`config.mk`:
```
export PLATFORM = asap7
export DESIGN_NAME = recirc_link_ctrl
export DESIGN_NICKNAME = d
export VERILOG_FILES = /design/src/rtl/recirc_link_ctrl.sv
export SDC_FILE = /design/constraint.sdc
export NUM_CORES = 1
export LEC_CHECK = 0
export BUFFER_PORTS_ARGS = -buffer_cell BUFx4_ASAP7_75t_R
export CORE_ASPECT_RATIO = 0.8
export CORE_MARGIN = 0.5
export CORE_UTILIZATION = 44
export CORNER = BC
export DETAILED_ROUTE_END_ITERATION = 8
export PLACE_DENSITY = 0.92
export RECOVER_POWER = 25
export SLEW_MARGIN = 5
export SYNTH_ARGS = -nofsm -noshare
export SYNTH_HDL_FRONTEND = slang
export SYNTH_SLANG_ARGS = --single-unit
```
`constraint.sdc`:
```
# times in ps, capacitances in fF
create_clock -name clk_2f -period 320 [get_ports clk_2f]
set_input_delay 16 -clock clk_2f [delete_from_list [all_inputs] [get_ports clk_2f]]
set_output_delay 16 -clock clk_2f [all_outputs]
set_load 2 [all_outputs]
```
`src/rtl/recirc_link_ctrl.sv`:
```
`timescale 1ns/1ps
`default_nettype none
// ============================================================================
//  Module   : recirc_link_ctrl
//  Purpose  : Link sequencer for the recirculation stage. Watches the lane
//             word stream, declares the link active after a run of training
//             words, and drops it after a run of idle cycles or on an
//             upper-layer request. The registered 'active' output selects
//             forward (1, to demux_0) or loop-back (0, recirculate).
//
//  Ports    : clk_2f      in   sole clock, rising edge
//             reset       in   synchronous, active-high reset
//             data_input  in   [DATA_WIDTH-1:0] lane word
//             valid       in   data_input qualifier
//             force_idle  in   level request to drop / hold the link down
//             active      out  registered recirculator select
//             state       out  [1:0] 0 RESET, 1 SEARCH, 2 ACTIVE, 3 HOLD
//             link_up     out  one-cycle pulse on first active=1 cycle
//             link_down   out  one-cycle pulse on first active=0 after ACTIVE
//             stat_fwd    out  [15:0] forwarded-word counter
//             stat_recirc out  [15:0] recirculated-word counter
//
//  Options  : RECIRC_LINK_CTRL_STATS_EN - when defined, stat_fwd/stat_recirc
//             are saturating 16-bit counters; otherwise both read 16'h0000.
//
//  Revision : 1.0 - initial release
// ============================================================================
module recirc_link_ctrl #(
   parameter int                    DATA_WIDTH    = 32,
   parameter logic [DATA_WIDTH-1:0] TRAIN_PATTERN = 32'hBCBC_BCBC,
   parameter int                    TRAIN_COUNT   = 4,
   parameter int                    LOSS_COUNT    = 4
) (
   input  logic                  clk_2f,
   input  logic                  reset,
   input  logic [DATA_WIDTH-1:0] data_input,
   input  logic                  valid,
   input  logic                  force_idle,
   output logic                  active,
   output logic [1:0]            state,
   output logic                  link_up,
   output logic                  link_down,
   output logic [15:0]           stat_fwd,
   output logic [15:0]           stat_recirc
);

   // FSM encoding is externally visible on the 'state' port.
   localparam logic [1:0] c_ST_RESET  = 2'd0;
   localparam logic [1:0] c_ST_SEARCH = 2'd1;
   localparam logic [1:0] c_ST_ACTIVE = 2'd2;
   localparam logic [1:0] c_ST_HOLD   = 2'd3;

   localparam logic [7:0] c_TRAIN_TGT = 8'(TRAIN_COUNT);
   localparam logic [7:0] c_LOSS_TGT  = 8'(LOSS_COUNT);
   localparam logic [7:0] c_CNT_MAX   = 8'hFF;

   // ------------------------------------------------------------------------
   // State and counters
   // ------------------------------------------------------------------------
   logic [1:0] r_state;
   logic [7:0] r_train_cnt;
   logic [7:0] r_loss_cnt;
   logic       r_active;
   logic       r_link_up;
   logic       r_link_down;

   logic [1:0] w_state_nxt;
   logic [7:0] w_train_nxt;
   logic [7:0] w_loss_nxt;
   logic [7:0] w_train_inc;
   logic [7:0] w_loss_inc;
   logic       w_is_pattern;
   logic       w_active_nxt;
   logic       w_link_up_nxt;
   logic       w_link_down_nxt;

   assign w_is_pattern = (data_input == TRAIN_PATTERN);

   // Saturating increments; the compare below uses the incremented value so
   // the transition happens on the edge that samples the N-th event.
   assign w_train_inc = (r_train_cnt == c_CNT_MAX) ? c_CNT_MAX : r_train_cnt + 8'd1;
   assign w_loss_inc  = (r_loss_cnt  == c_CNT_MAX) ? c_CNT_MAX : r_loss_cnt  + 8'd1;

   always_comb begin
      w_state_nxt = r_state;
      w_train_nxt = r_train_cnt;
      w_loss_nxt  = r_loss_cnt;

      case (r_state)
         c_ST_RESET: begin
            w_state_nxt = c_ST_SEARCH;
            w_train_nxt = 8'd0;
            w_loss_nxt  = 8'd0;
         end

         c_ST_SEARCH: begin
            w_loss_nxt = 8'd0;
            if (force_idle) begin
               // Upper layer wins over a qualifying word on the same edge.
               w_train_nxt = 8'd0;
            end else if (valid) begin
               if (w_is_pattern) begin
                  if (w_train_inc >= c_TRAIN_TGT) begin
                     w_state_nxt = c_ST_ACTIVE;
                     w_train_nxt = 8'd0;
                  end else begin
                     w_train_nxt = w_train_inc;
                  end
               end else begin
                  w_train_nxt = 8'd0;
               end
            end
            // valid=0: a gap neither breaks nor advances the run.
         end

         c_ST_ACTIVE: begin
            // Pattern words are plain payload once the link is up.
            w_train_nxt = 8'd0;
            if (force_idle) begin
               w_state_nxt = c_ST_HOLD;
               w_loss_nxt  = 8'd0;
            end else if (valid) begin
               w_loss_nxt = 8'd0;
            end else if (w_loss_inc >= c_LOSS_TGT) begin
               w_state_nxt = c_ST_HOLD;
               w_loss_nxt  = 8'd0;
            end else begin
               w_loss_nxt = w_loss_inc;
            end
         end

         c_ST_HOLD: begin
            // Words seen here never count toward training.
            w_train_nxt = 8'd0;
            w_loss_nxt  = 8'd0;
            if (!force_idle) begin
               w_state_nxt = c_ST_SEARCH;
            end
         end

         default: begin
            w_state_nxt = c_ST_RESET;
            w_train_nxt = 8'd0;
            w_loss_nxt  = 8'd0;
         end
      endcase
   end

   // Outputs derive from the transition so they register alongside the state;
   // SEARCH->ACTIVE and ACTIVE->HOLD are mutually exclusive, so the pulses
   // can never coincide and each lasts exactly one cycle.
   assign w_active_nxt    = (w_state_nxt == c_ST_ACTIVE);
   assign w_link_up_nxt   = (r_state == c_ST_SEARCH) && (w_state_nxt == c_ST_ACTIVE);
   assign w_link_down_nxt = (r_state == c_ST_ACTIVE) && (w_state_nxt == c_ST_HOLD);

   always_ff @(posedge clk_2f) begin
      if (reset) begin
         // Reset mid-ACTIVE drops the select silently: no link_down pulse.
         r_state     <= c_ST_RESET;
         r_train_cnt <= 8'd0;
         r_loss_cnt  <= 8'd0;
         r_active    <= 1'b0;
         r_link_up   <= 1'b0;
         r_link_down <= 1'b0;
      end else begin
         r_state     <= w_state_nxt;
         r_train_cnt <= w_train_nxt;
         r_loss_cnt  <= w_loss_nxt;
         r_active    <= w_active_nxt;
         r_link_up   <= w_link_up_nxt;
         r_link_down <= w_link_down_nxt;
      end
   end

   assign active    = r_active;
   assign state     = r_state;
   assign link_up   = r_link_up;
   assign link_down = r_link_down;

   // ------------------------------------------------------------------------
   // Traffic statistics
   // ------------------------------------------------------------------------
`ifdef RECIRC_LINK_CTRL_STATS_EN
   logic [15:0] r_stat_fwd;
   logic [15:0] r_stat_recirc;
   logic        w_fwd_hit;
   logic        w_recirc_hit;

   // Classification uses the registered select of the same cycle, i.e. the
   // path the word actually took through the recirculator.
   assign w_fwd_hit    = valid &&  r_active;
   assign w_recirc_hit = valid && !r_active && (r_state != c_ST_RESET);

   always_ff @(posedge clk_2f) begin
      if (reset) begin
         r_stat_fwd    <= 16'h0000;
         r_stat_recirc <= 16'h0000;
      end else begin
         if (w_fwd_hit && (r_stat_fwd != 16'hFFFF)) begin
            r_stat_fwd <= r_stat_fwd + 16'd1;
         end
         if (w_recirc_hit && (r_stat_recirc != 16'hFFFF)) begin
            r_stat_recirc <= r_stat_recirc + 16'd1;
         end
      end
   end

   assign stat_fwd    = r_stat_fwd;
   assign stat_recirc = r_stat_recirc;
`else
   assign stat_fwd    = 16'h0000;
   assign stat_recirc = 16'h0000;
`endif

endmodule
`default_nettype wire

```
==> metrics.txt, run 1 <==
# TYPE chip_impl_metric gauge
chip_impl_info{name="status",value="finished, final reports clean"} 1
chip_impl_metric{name="worst_ep_required_time",unit="ps"} 345
chip_impl_metric{name="grt_util_all_layers",unit=""} 0.0736
chip_impl_metric{name="finalInstanceArea",unit="sq um"} 17.1
chip_impl_metric{name="fin_crit",unit="ps"} 170
chip_impl_metric{name="grt_pass1_wl",unit="um"} 385
chip_impl_metric{name="synthesis.area_per_instance",unit="sq um"} 0.113
chip_impl_metric{name="initial_utilization",unit=""} 0.460
chip_impl_metric{name="syn_inst",unit=""} 110
chip_impl_metric{name="wl",unit="um"} 219
chip_impl_metric{name="drt-vias-per-instance",unit=""} 5.05
chip_impl_metric{name="vdd_ir_drop_max",unit="mV"} 4.37
chip_impl_metric{name="nets",unit=""} 196
chip_impl_metric{name="synth-seq-area-share",unit=""} 0.352
chip_impl_metric{name="tritoncts_sink_count",unit=""} 15
chip_impl_metric{name="drtIter0Drc",unit=""} 13
chip_impl_metric{name="detail-route-antenna-nets",unit=""} 0
chip_impl_metric{name="die_area",unit="sq um"} 39.9
chip_impl_metric{name="final_min_period_over_clock_period",unit=""} 0.530
chip_impl_metric{name="m2_length",unit="um"} 71
chip_impl_metric{name="num_rows",unit=""} 17
chip_impl_metric{name="fin_total_pwr",unit="mW"} 0.139
chip_impl_info{name="hold_path_class",value="in2reg"} 1
chip_impl_metric{name="post_synth_xor_area_fraction",unit=""} 0
chip_impl_metric{name="drt-pass1-iter-count",unit=""} 2
chip_impl_metric{name="timing_hold_violations_final",unit=""} 0
chip_impl_metric{name="antenna-diode-count",unit=""} 0
chip_impl_metric{name="wl_m4",unit="um"} 26
chip_impl_metric{name="worstPathArrival",unit="ps"} 195
chip_impl_metric{name="post_synthesis_cell_area",unit="sq um"} 12.4
chip_impl_metric{name="cts_buffers",unit=""} 3
chip_impl_info{name="worst_setup_path_end_kind",value="flop"} 1
chip_impl_metric{name="dr_wl_cell",unit="um"} 1.13
chip_impl_metric{name="clock_tree.buffer_depth",unit=""} 2
chip_impl_metric{name="post_route_cells_drive_above_1_share",unit=""} 0.371
chip_impl_metric{name="netlist-cell-type-count",unit=""} 28
chip_impl_metric{name="route.m3.wl",unit="um"} 102
chip_impl_metric{name="power.density",unit="mW/mm^2"} 8140
chip_impl_metric{name="finish.utilization",unit=""} 0.632
chip_impl_metric{name="die_y",unit="um"} 5.75
chip_impl_metric{name="clock_latency",unit="ps"} 31
chip_impl_metric{name="htree_levels",unit=""} 1
chip_impl_metric{name="core_footprint",unit="sq um"} 27.0
chip_impl_metric{name="drc_errors",unit=""} 0
chip_impl_metric{name="timing_max_transition_violations_final",unit=""} 0
chip_impl_info{name="unrepaired_setup_endpoints_after_global_routing",value="no"} 1
chip_impl_metric{name="numPortBuffers",unit=""} 40
chip_impl_info{name="timing_worst_setup_path_type",value="reg2reg"} 1
chip_impl_metric{name="grt_start_max_net_pins",unit=""} 9
chip_impl_metric{name="cap_violations",unit=""} 0
chip_impl_metric{name="max_clock_freq",unit="MHz"} 5900
chip_impl_info{name="cts_tree",value="built"} 1
chip_impl_info{name="synth_comb_area_leader",value="simple AND/OR/NAND/NOR gates"} 1
chip_impl_metric{name="timing.slew.headroom",unit=""} 0.882
chip_impl_metric{name="dp_hpwl",unit="um"} 198
chip_impl_metric{name="yosys_register_bits",unit=""} 15
chip_impl_metric{name="synth-warning-count",unit=""} 1
chip_impl_metric{name="grt-ovfl-total",unit=""} 0
chip_impl_metric{name="post_synth_and_or_nand_nor_area_fraction",unit=""} 0.313
chip_impl_metric{name="synth-compound-area-share",unit=""} 0.0763
chip_impl_metric{name="syn2layout_area_growth",unit="%"} 37.4
chip_impl_metric{name="routed-via-count",unit=""} 974
chip_impl_metric{name="top_level_ports",unit=""} 73
chip_impl_metric{name="routabilityCongestion",unit=""} 0.515
chip_impl_metric{name="worstMarginPinSlew",unit="ps"} 37.6
chip_impl_metric{name="fin_skew",unit="ps"} 2.10
chip_impl_metric{name="synth-adder-area-share",unit=""} 0
chip_impl_info{name="critical_path.startpoint_type",value="flop"} 1
chip_impl_metric{name="hold_path_depth",unit=""} 3
chip_impl_metric{name="report.final.setup_viol",unit=""} 0
chip_impl_metric{name="placedInstanceArea",unit="sq um"} 16.7
chip_impl_metric{name="worst-path-max-fanout",unit=""} 6
chip_impl_info{name="root_buffer",value="BUFx2"} 1
chip_impl_metric{name="clock_edge_transition_at_the_registers_on_the_reported_setup_and_hold_paths",unit="ps"} 19
chip_impl_metric{name="chipWidth",unit="um"} 6.94
chip_impl_metric{name="reg2regPathDepth",unit=""} 5
chip_impl_metric{name="via_count_of_the_first_global_routing_pass",unit=""} 1072
chip_impl_metric{name="fin_setup_tns",unit="ps"} 0
chip_impl_metric{name="static_leakage",unit="nW"} 9.31
per-layer routing:
layer	share of wire	GRT usage
M6	0	0
M7	0	0
M2	0.32	0.126
M5	0.082	0.0385
M4	0.12	0.0448
M3	0.47	0.152
sequential cells by signal (all words and copies together), names as in the netlist:
signal / count
active: 1
link_down: 1
link_up: 1
r_loss_cnt: 8
r_train_cnt: 2
state: 2
stage by stage:
step | cells | setup slack (ps) | hold slack [ps]
4_1_cts | 193 | 151 | 8.25
6_report | 193 | 150 | 8.45
5_1_grt | 193 | 146 | 8.24
2_1_floorplan | 147 | 149 | 23.5
3_3_place_gp | 188 | 150 | 31.9
3_5_place_dp | 188 | 147 | 32.7
cell type report:
type | instances | area [sq um]
flip-flops and latches | 15 | 4.37
fillers | 142 | 9.94
inverters | 16 | 0.758
clock buffers | 4 | 0.292
multi-input cells | 45 | 4.84
tie cells | 38 | 1.66
repair buffers | 41 | 4.16
well taps | 34 | 0.991
logic make-up (layout without fill, tap and decap cells):
kind of cell,after synthesis,in the layout
AO/OA/AOI/OAI,8,8
buffers and inverters,49,61
flip-flops,15,15
other,1,38
AND/OR/NAND/NOR,37,37
cell usage after synthesis:
cell	n	share of area
INVx2	1	0.0047
OR4x1	5	0.041
OAI21x1	2	0.019
AOI21x1	2	0.019
TIELOx1	1	0.0035
INVx4	1	0.0070
NAND2x1	1	0.0070
BUFx2	33	0.19
AND2x2	2	0.014
NAND2x2	1	0.012
NOR2x1	3	0.021
NAND3x1	1	0.013
INVx1	14	0.049
OR2x2	3	0.021
AND3x1	2	0.014
OA21x2	1	0.0082
AOI211x1	1	0.014
OA211x2	1	0.0094
OR3x2	1	0.0082
AND4x1	5	0.041
AND3x2	1	0.0082
AO21x1	1	0.0070
DFFHQNx1	15	0.35
OR3x1	6	0.042
AND5x2	1	0.023
OR4x2	1	0.0094
AND5x1	2	0.019
OR5x1	2	0.019
worst paths after layout:
check / startpoint / end / slack, ps
setup / recovery: state[1]$_SDFF_PP0_ / active$_SDFF_PP0_ / 150
setup reg to reg: state[1]$_SDFF_PP0_ / active$_SDFF_PP0_ / 150
hold reg to reg: r_loss_cnt[0]$_SDFF_PP0_ / r_loss_cnt[0]$_SDFF_PP0_ / 47
hold / removal: reset / state[1]$_SDFF_PP0_ / 8
worst max-delay path, stage by stage (launching register included):
cell      delay (ps)
DFFHQNx1          52
INVx4              8
OR3x2             30
OR3x1             26
OR4x2             38
NAND2x2            8
cells in the final DEF, fill, tap and decap left out, drive strengths merged, types with 3 or more instances in the layout:
cell    instances
DFFHQN         15
AND3            3
TIELO          38
AND4            5
INV            16
BUF            45
NOR2            3
AND5            3
OR4             6
OR2             3
OR3             7
power breakdown:
part	leakage (nW)	internal [mW]	switching [mW]
Combinational	6.76	0.0156	0.0132
Sequential	2.38	0.0705	0.000992
Clock	0.174	0.0167	0.0220
Total	9.31	0.103	0.0361
repair_timing:
action / CTS / global route
setup buffers: 0 / 0
resized for setup: 0 / 0
endpoints found under the hold margin: 2 / 0
hold buffers: 1 / 0
Note: power is estimated with default switching activity, not from simulation.
==> inputs of run 2 (changes only) <==
- CORE_UTILIZATION: 44 -> 41
- PLACE_DENSITY: 0.92 -> 0.87
- clock period: 320 -> 170 ps (I/O delays scaled with it)
==> metrics.txt, run 2 (synthesis gave the netlist of run 1 again) <==
# TYPE chip_impl_metric gauge
chip_impl_metric{name="top_level_ports",unit=""} 73
chip_impl_metric{name="grt_pass1_wl",unit="um"} 343
chip_impl_info{name="critical_path.startpoint_type",value="flop"} 1
chip_impl_metric{name="worst-path-max-fanout",unit=""} 4
chip_impl_metric{name="grt_start_max_net_pins",unit=""} 11
chip_impl_metric{name="dp_hpwl",unit="um"} 191
chip_impl_metric{name="flip_flop_count_of_the_largest_register_after_layout",unit=""} 8
chip_impl_metric{name="htree_levels",unit=""} 1
chip_impl_info{name="hold_path_startpoint",value="reset"} 1
chip_impl_info{name="hold_path_class",value="in2reg"} 1
chip_impl_metric{name="timing_max_transition_violations_final",unit=""} 0
chip_impl_info{name="timing_worst_setup_path_type",value="reg2reg"} 1
chip_impl_metric{name="chipWidth",unit="um"} 7.15
chip_impl_info{name="status",value="finished, final reports clean"} 1
chip_impl_metric{name="dr_wl_cell",unit="um"} 1.08
chip_impl_metric{name="drt-pass1-iter-count",unit=""} 2
chip_impl_info{name="final_common_cell",value="BUFx4"} 1
chip_impl_metric{name="fin_worst_hold_slack",unit="ps"} 10.5
chip_impl_metric{name="via_count_of_the_first_global_routing_pass",unit=""} 1045
chip_impl_metric{name="worst_ep_required_time",unit="ps"} 197
chip_impl_info{name="unrepaired_setup_endpoints_after_global_routing",value="no"} 1
chip_impl_info{name="max_flop_register",value="r_loss_cnt"} 1
chip_impl_info{name="dr.max_layer_used",value="M5"} 1
chip_impl_metric{name="vdd_ir_drop_max",unit="mV"} 5.02
chip_impl_metric{name="grt_util_all_layers",unit=""} 0.0626
chip_impl_metric{name="worstPathArrival",unit="ps"} 193
chip_impl_metric{name="placedInstanceArea",unit="sq um"} 16.9
chip_impl_metric{name="cap_violations",unit=""} 0
chip_impl_metric{name="die_y",unit="um"} 5.92
chip_impl_metric{name="finalInstanceArea",unit="sq um"} 17.8
chip_impl_metric{name="routed-via-count",unit=""} 989
chip_impl_metric{name="timing_hold_violations_final",unit=""} 0
chip_impl_metric{name="max_clock_freq",unit="MHz"} 6020
chip_impl_metric{name="clock_tree.buffer_depth",unit=""} 2
chip_impl_metric{name="fin_crit",unit="ps"} 166
chip_impl_metric{name="wl",unit="um"} 215
chip_impl_metric{name="fin_setup_tns",unit="ps"} 0
chip_impl_metric{name="numPortBuffers",unit=""} 40
chip_impl_metric{name="die_area",unit="sq um"} 42.4
chip_impl_info{name="ordered_list_of_cells_on_the_worst_path",value="INVx4 > OR3x2 > OR3x1 > OR4x2 > NAND2x2"} 1
chip_impl_metric{name="cts.repair_timing.setup_buffer_count",unit=""} 0
chip_impl_metric{name="drtIter0Drc",unit=""} 6
chip_impl_metric{name="route.m3.wl",unit="um"} 97
chip_impl_info{name="cts_tree",value="built"} 1
chip_impl_metric{name="core_footprint",unit="sq um"} 29.7
chip_impl_metric{name="post_route_cells_drive_above_1_share",unit=""} 0.387
chip_impl_info{name="worst_setup_path_end_kind",value="flop"} 1
chip_impl_metric{name="detail-route-antenna-nets",unit=""} 0
chip_impl_metric{name="routabilityCongestion",unit=""} 0.483
chip_impl_metric{name="report.final.setup_viol",unit=""} 0
chip_impl_info{name="most-common-layout-cells",value="40 x BUFx4, 38 x TIELOx1, 15 x DFFHQNx1, 14 x INVx1"} 1
chip_impl_metric{name="timing.slew.headroom",unit=""} 0.874
chip_impl_metric{name="finish.utilization",unit=""} 0.601
chip_impl_info{name="timing.critical_path.slowest_stage_cell",value="DFFHQNx1"} 1
chip_impl_info{name="crit_path_start",value="state[1]$_SDFF_PP0_"} 1
chip_impl_metric{name="static_leakage",unit="nW"} 10.1
chip_impl_metric{name="layout.filler_cells",unit=""} 149
chip_impl_metric{name="critical_path.max_stage_delay",unit="ps"} 54
chip_impl_metric{name="tritoncts_sink_count",unit=""} 15
chip_impl_metric{name="final_min_period_over_clock_period",unit=""} 0.977
chip_impl_metric{name="clock_latency",unit="ps"} 33
chip_impl_metric{name="drc_errors",unit=""} 0
chip_impl_metric{name="m2_length",unit="um"} 66
chip_impl_info{name="reg2reg_from",value="state[1]$_SDFF_PP0_"} 1
chip_impl_metric{name="power.density",unit="mW/mm^2"} 19200
chip_impl_metric{name="clock_edge_transition_at_the_registers_on_the_reported_setup_and_hold_paths",unit="ps"} 22
chip_impl_metric{name="nets",unit=""} 200
chip_impl_metric{name="syn2layout_area_growth",unit="%"} 43.4
chip_impl_info{name="root_buffer",value="BUFx2"} 1
chip_impl_metric{name="grt-ovfl-total",unit=""} 0
chip_impl_metric{name="worstMarginPinSlew",unit="ps"} 40.2
chip_impl_metric{name="cts_buffers",unit=""} 3
chip_impl_metric{name="initial_utilization",unit=""} 0.419
chip_impl_metric{name="wl_m4",unit="um"} 21
chip_impl_metric{name="num_rows",unit=""} 18
chip_impl_metric{name="fin_skew",unit="ps"} 2.60
chip_impl_metric{name="antenna-diode-count",unit=""} 0
chip_impl_metric{name="drt-vias-per-instance",unit=""} 4.97
chip_impl_metric{name="fin_total_pwr",unit="mW"} 0.342
run 2: changes by cell type in the layout (fill, tap and decap cells not counted):
| cell | delta |
|---|---|
| BUFx3 | +2 |
| BUFx24 | +1 |
| BUFx2 | +1 |
run 2: final cells by class:
cell class                      count  area, sq um  area share
Multi-Input combinational cell     45         4.84       0.272
Clock buffer                        4        0.656      0.0368
Inverter                           16        0.758      0.0426
Sequential cell                    15         4.37       0.245
Tie cell                           38         1.66      0.0933
Timing Repair Buffer               45         4.48       0.251
Tap cell                           36         1.05      0.0589
run 2: metrics by stage:
stage               setup slack, ps  instances
floorplan                     0.254        147
finish                         3.92        199
global placement               4.42        192
detailed placement             1.58        192
global route                  0.219        199
CTS                            4.30        198
run 2: final timing paths:
kind | cells past startpoint | end | slack [ps]
worst max-delay path | 5 | active$_SDFF_PP0_ | 4
worst min-delay path | 4 | link_up$_SDFF_PP0_ | 11
worst max register to register | 5 | active$_SDFF_PP0_ | 4
worst min register to register | 1 | r_loss_cnt[0]$_SDFF_PP0_ | 48
run 2: power breakdown:
part	switching [mW]	total, mW	internal, mW
Sequential	0.00187	0.134	0.132
Clock	0.0498	0.152	0.102
Combinational	0.0251	0.0559	0.0307
Total	0.0768	0.342	0.265
run 2: layer usage:
layer	up-vias	GRT usage
M3	87	0.124
M1	405	-
M4	47	0.0283
M5	0	0.0413
M7	-	0
M6	0	0
M2	450	0.117
run 2: critical path: cells and delay by family (launching register included):
kind                   cells  cell delay (ps)
buffers and inverters      1                8
flip-flops                 1               54
AND/OR/NAND/NOR            4               97
run 2: repair_timing:
| item | CTS | global route |
|---|---|---|
| hold buffers | 2 | 1 |
| resized for setup | 0 | 0 |
| hold endpoints to repair | 2 | 1 |
==> inputs of run 3 (changes only) <==
- clock period: 170 -> 169 ps (I/O delays scaled with it)
==> metrics.txt, run 3 (synthesis gave the netlist of run 1 again) <==
# TYPE chip_impl_metric gauge
chip_impl_metric{name="worstMarginPinSlew",unit="ps"} 38.9
chip_impl_metric{name="drt-pass1-iter-count",unit=""} 2
chip_impl_info{name="most-common-layout-cells",value="40 x BUFx4, 38 x TIELOx1, 15 x DFFHQNx1, 14 x INVx1, 7 x BUFx2"} 1
chip_impl_metric{name="routabilityCongestion",unit=""} 0.483
chip_impl_info{name="worst_setup_path_end_kind",value="flop"} 1
chip_impl_metric{name="vdd_ir_drop_max",unit="mV"} 3.11
chip_impl_metric{name="core_footprint",unit="sq um"} 29.7
chip_impl_info{name="critical_path.startpoint_type",value="flop"} 1
chip_impl_metric{name="fin_setup_tns",unit="ps"} 0
chip_impl_metric{name="placedInstanceArea",unit="sq um"} 16.9
chip_impl_metric{name="comb_power_share",unit=""} 0.212
chip_impl_metric{name="timing_hold_violations_final",unit=""} 0
chip_impl_metric{name="antenna-diode-count",unit=""} 0
chip_impl_metric{name="internal_power",unit="mW"} 0.196
chip_impl_metric{name="top_level_ports",unit=""} 73
chip_impl_metric{name="cts_buffers",unit=""} 3
chip_impl_metric{name="max_clock_freq",unit="MHz"} 6060
chip_impl_metric{name="final_min_period_over_clock_period",unit=""} 0.976
chip_impl_metric{name="drt-vias-per-instance",unit=""} 4.91
chip_impl_metric{name="grt_util_all_layers",unit=""} 0.0634
chip_impl_metric{name="route.m3.wl",unit="um"} 89
chip_impl_info{name="max_flop_register",value="r_loss_cnt"} 1
chip_impl_metric{name="nets",unit=""} 200
chip_impl_metric{name="via_count_of_the_first_global_routing_pass",unit=""} 1045
chip_impl_metric{name="cap_violations",unit=""} 0
chip_impl_metric{name="htree_levels",unit=""} 1
chip_impl_metric{name="clock_latency",unit="ps"} 31
chip_impl_metric{name="static_leakage",unit="nW"} 9.65
chip_impl_info{name="unrepaired_setup_endpoints_after_global_routing",value="no"} 1
chip_impl_metric{name="grt_start_max_net_pins",unit=""} 9
chip_impl_info{name="cts_tree",value="built"} 1
chip_impl_metric{name="grt-ovfl-total",unit=""} 0
chip_impl_metric{name="numPortBuffers",unit=""} 40
chip_impl_metric{name="initial_utilization",unit=""} 0.419
chip_impl_metric{name="worst-path-max-fanout",unit=""} 4
chip_impl_metric{name="power.density",unit="mW/mm^2"} 15100
chip_impl_metric{name="post_route_cells_drive_above_1_share",unit=""} 0.387
chip_impl_metric{name="fin_total_pwr",unit="mW"} 0.264
chip_impl_metric{name="clock_tree.buffer_depth",unit=""} 2
chip_impl_info{name="root_buffer",value="BUFx2"} 1
chip_impl_info{name="timing_worst_setup_path_type",value="reg2reg"} 1
chip_impl_metric{name="dr_wl_cell",unit="um"} 1.03
chip_impl_metric{name="detail-route-antenna-nets",unit=""} 0
chip_impl_metric{name="chipWidth",unit="um"} 7.15
chip_impl_metric{name="report.final.setup_viol",unit=""} 0
chip_impl_info{name="hold_path_class",value="in2reg"} 1
chip_impl_metric{name="flip_flop_count_of_the_largest_register_after_layout",unit=""} 8
chip_impl_metric{name="layout.filler_cells",unit=""} 162
chip_impl_metric{name="finish.utilization",unit=""} 0.588
chip_impl_metric{name="die_y",unit="um"} 5.92
chip_impl_info{name="status",value="finished, final reports clean"} 1
chip_impl_info{name="final_common_cell",value="BUFx4"} 1
chip_impl_metric{name="drtIter0Drc",unit=""} 22
chip_impl_metric{name="routed-via-count",unit=""} 977
chip_impl_metric{name="worstPathArrival",unit="ps"} 191
chip_impl_metric{name="cts.repair_timing.setup_buffer_count",unit=""} 0
chip_impl_metric{name="seq_power_share",unit=""} 0.513
chip_impl_metric{name="tritoncts_sink_count",unit=""} 15
chip_impl_metric{name="net-switching-power",unit="mW"} 0.0682
chip_impl_metric{name="worst_ep_required_time",unit="ps"} 195
chip_impl_metric{name="grt_pass1_wl",unit="um"} 342
chip_impl_metric{name="wl_m4",unit="um"} 24
chip_impl_metric{name="timing.slew.headroom",unit=""} 0.879
chip_impl_metric{name="syn2layout_area_growth",unit="%"} 40.5
chip_impl_metric{name="m2_length",unit="um"} 64
chip_impl_metric{name="timing_max_transition_violations_final",unit=""} 0
chip_impl_metric{name="fin_skew",unit="ps"} 2.42
chip_impl_metric{name="die_area",unit="sq um"} 42.4
chip_impl_metric{name="drc_errors",unit=""} 0
chip_impl_metric{name="fin_crit",unit="ps"} 165
chip_impl_metric{name="finalInstanceArea",unit="sq um"} 17.5
chip_impl_metric{name="num_rows",unit=""} 18
chip_impl_metric{name="dp_hpwl",unit="um"} 186
chip_impl_metric{name="clock_edge_transition_at_the_registers_on_the_reported_setup_and_hold_paths",unit="ps"} 20
chip_impl_metric{name="wl",unit="um"} 205
chip_impl_metric{name="netSwitchingFraction",unit=""} 0.258
chip_impl_metric{name="pwr-share-clk",unit=""} 0.276
run 3: cell count changes in the layout (fill, tap and decap cells not counted):
cell / before / now
BUFx2: 6 / 7
BUFx24: 1 / 0
run 3: worst max-delay path, cell delays in order, from the launching register on:
cell and delay, ps:
DFFHQNx1 53, INVx4 8, OR3x2 28, OR3x1 24
OR4x2 36, NAND2x2 8
run 3: worst paths after layout:
kind | slack (ps) | endpoint | start | cells past startpoint
min reg2reg | 48 | r_loss_cnt[0]$_SDFF_PP0_ | r_loss_cnt[0]$_SDFF_PP0_ | 1
max | 4 | active$_SDFF_PP0_ | state[1]$_SDFF_PP0_ | 5
max reg2reg | 4 | active$_SDFF_PP0_ | state[1]$_SDFF_PP0_ | 5
min | 3 | r_train_cnt[0]$_SDFFE_PP0P_ | valid | 3
run 3: area by class of cell:
type,instances,area (sq um),share of cell area
Multi-Input combinational cell,45,4.84,0.277
Clock buffer,4,0.292,0.0167
Timing Repair Buffer,45,4.48,0.256
Tap cell,36,1.05,0.0602
Sequential cell,15,4.37,0.251
Tie cell,38,1.66,0.0952
Inverter,16,0.758,0.0434
run 3: power groups by stage:
stage	combinational, mW	sequential [mW]	clock, mW
global route	0.0581	0.136	0.0771
CTS	0.0550	0.135	0.0737
detailed placement	0.0539	0.140	0
floorplan	0.0381	0.140	0
finish	0.0559	0.135	0.0728
global placement	0.0534	0.140	0
run 3: stage by stage:
stage	hold WS [ps]	worst slack [ps]	cells
final	2.87	4.05	199
after CTS	0.278	5.11	198
after global placement	24.6	3.42	192
after global routing	1.07	0.966	199
after detailed placement	24.5	0.956	192
after floorplan	15.9	-0.746	147
run 3: repair_timing:
action                    CTS  global route
hold endpoints to repair    2             1
gates resized for setup     0             0
hold buffers                2             1
run 3: layer usage:
layer	up-vias	track usage	part of all wire
M5	0	0.0434	0.13
M6	0	0	0
M2	426	0.109	0.31
M4	50	0.0363	0.12
M1	405	-	-
M7	-	0	0
M3	96	0.126	0.43
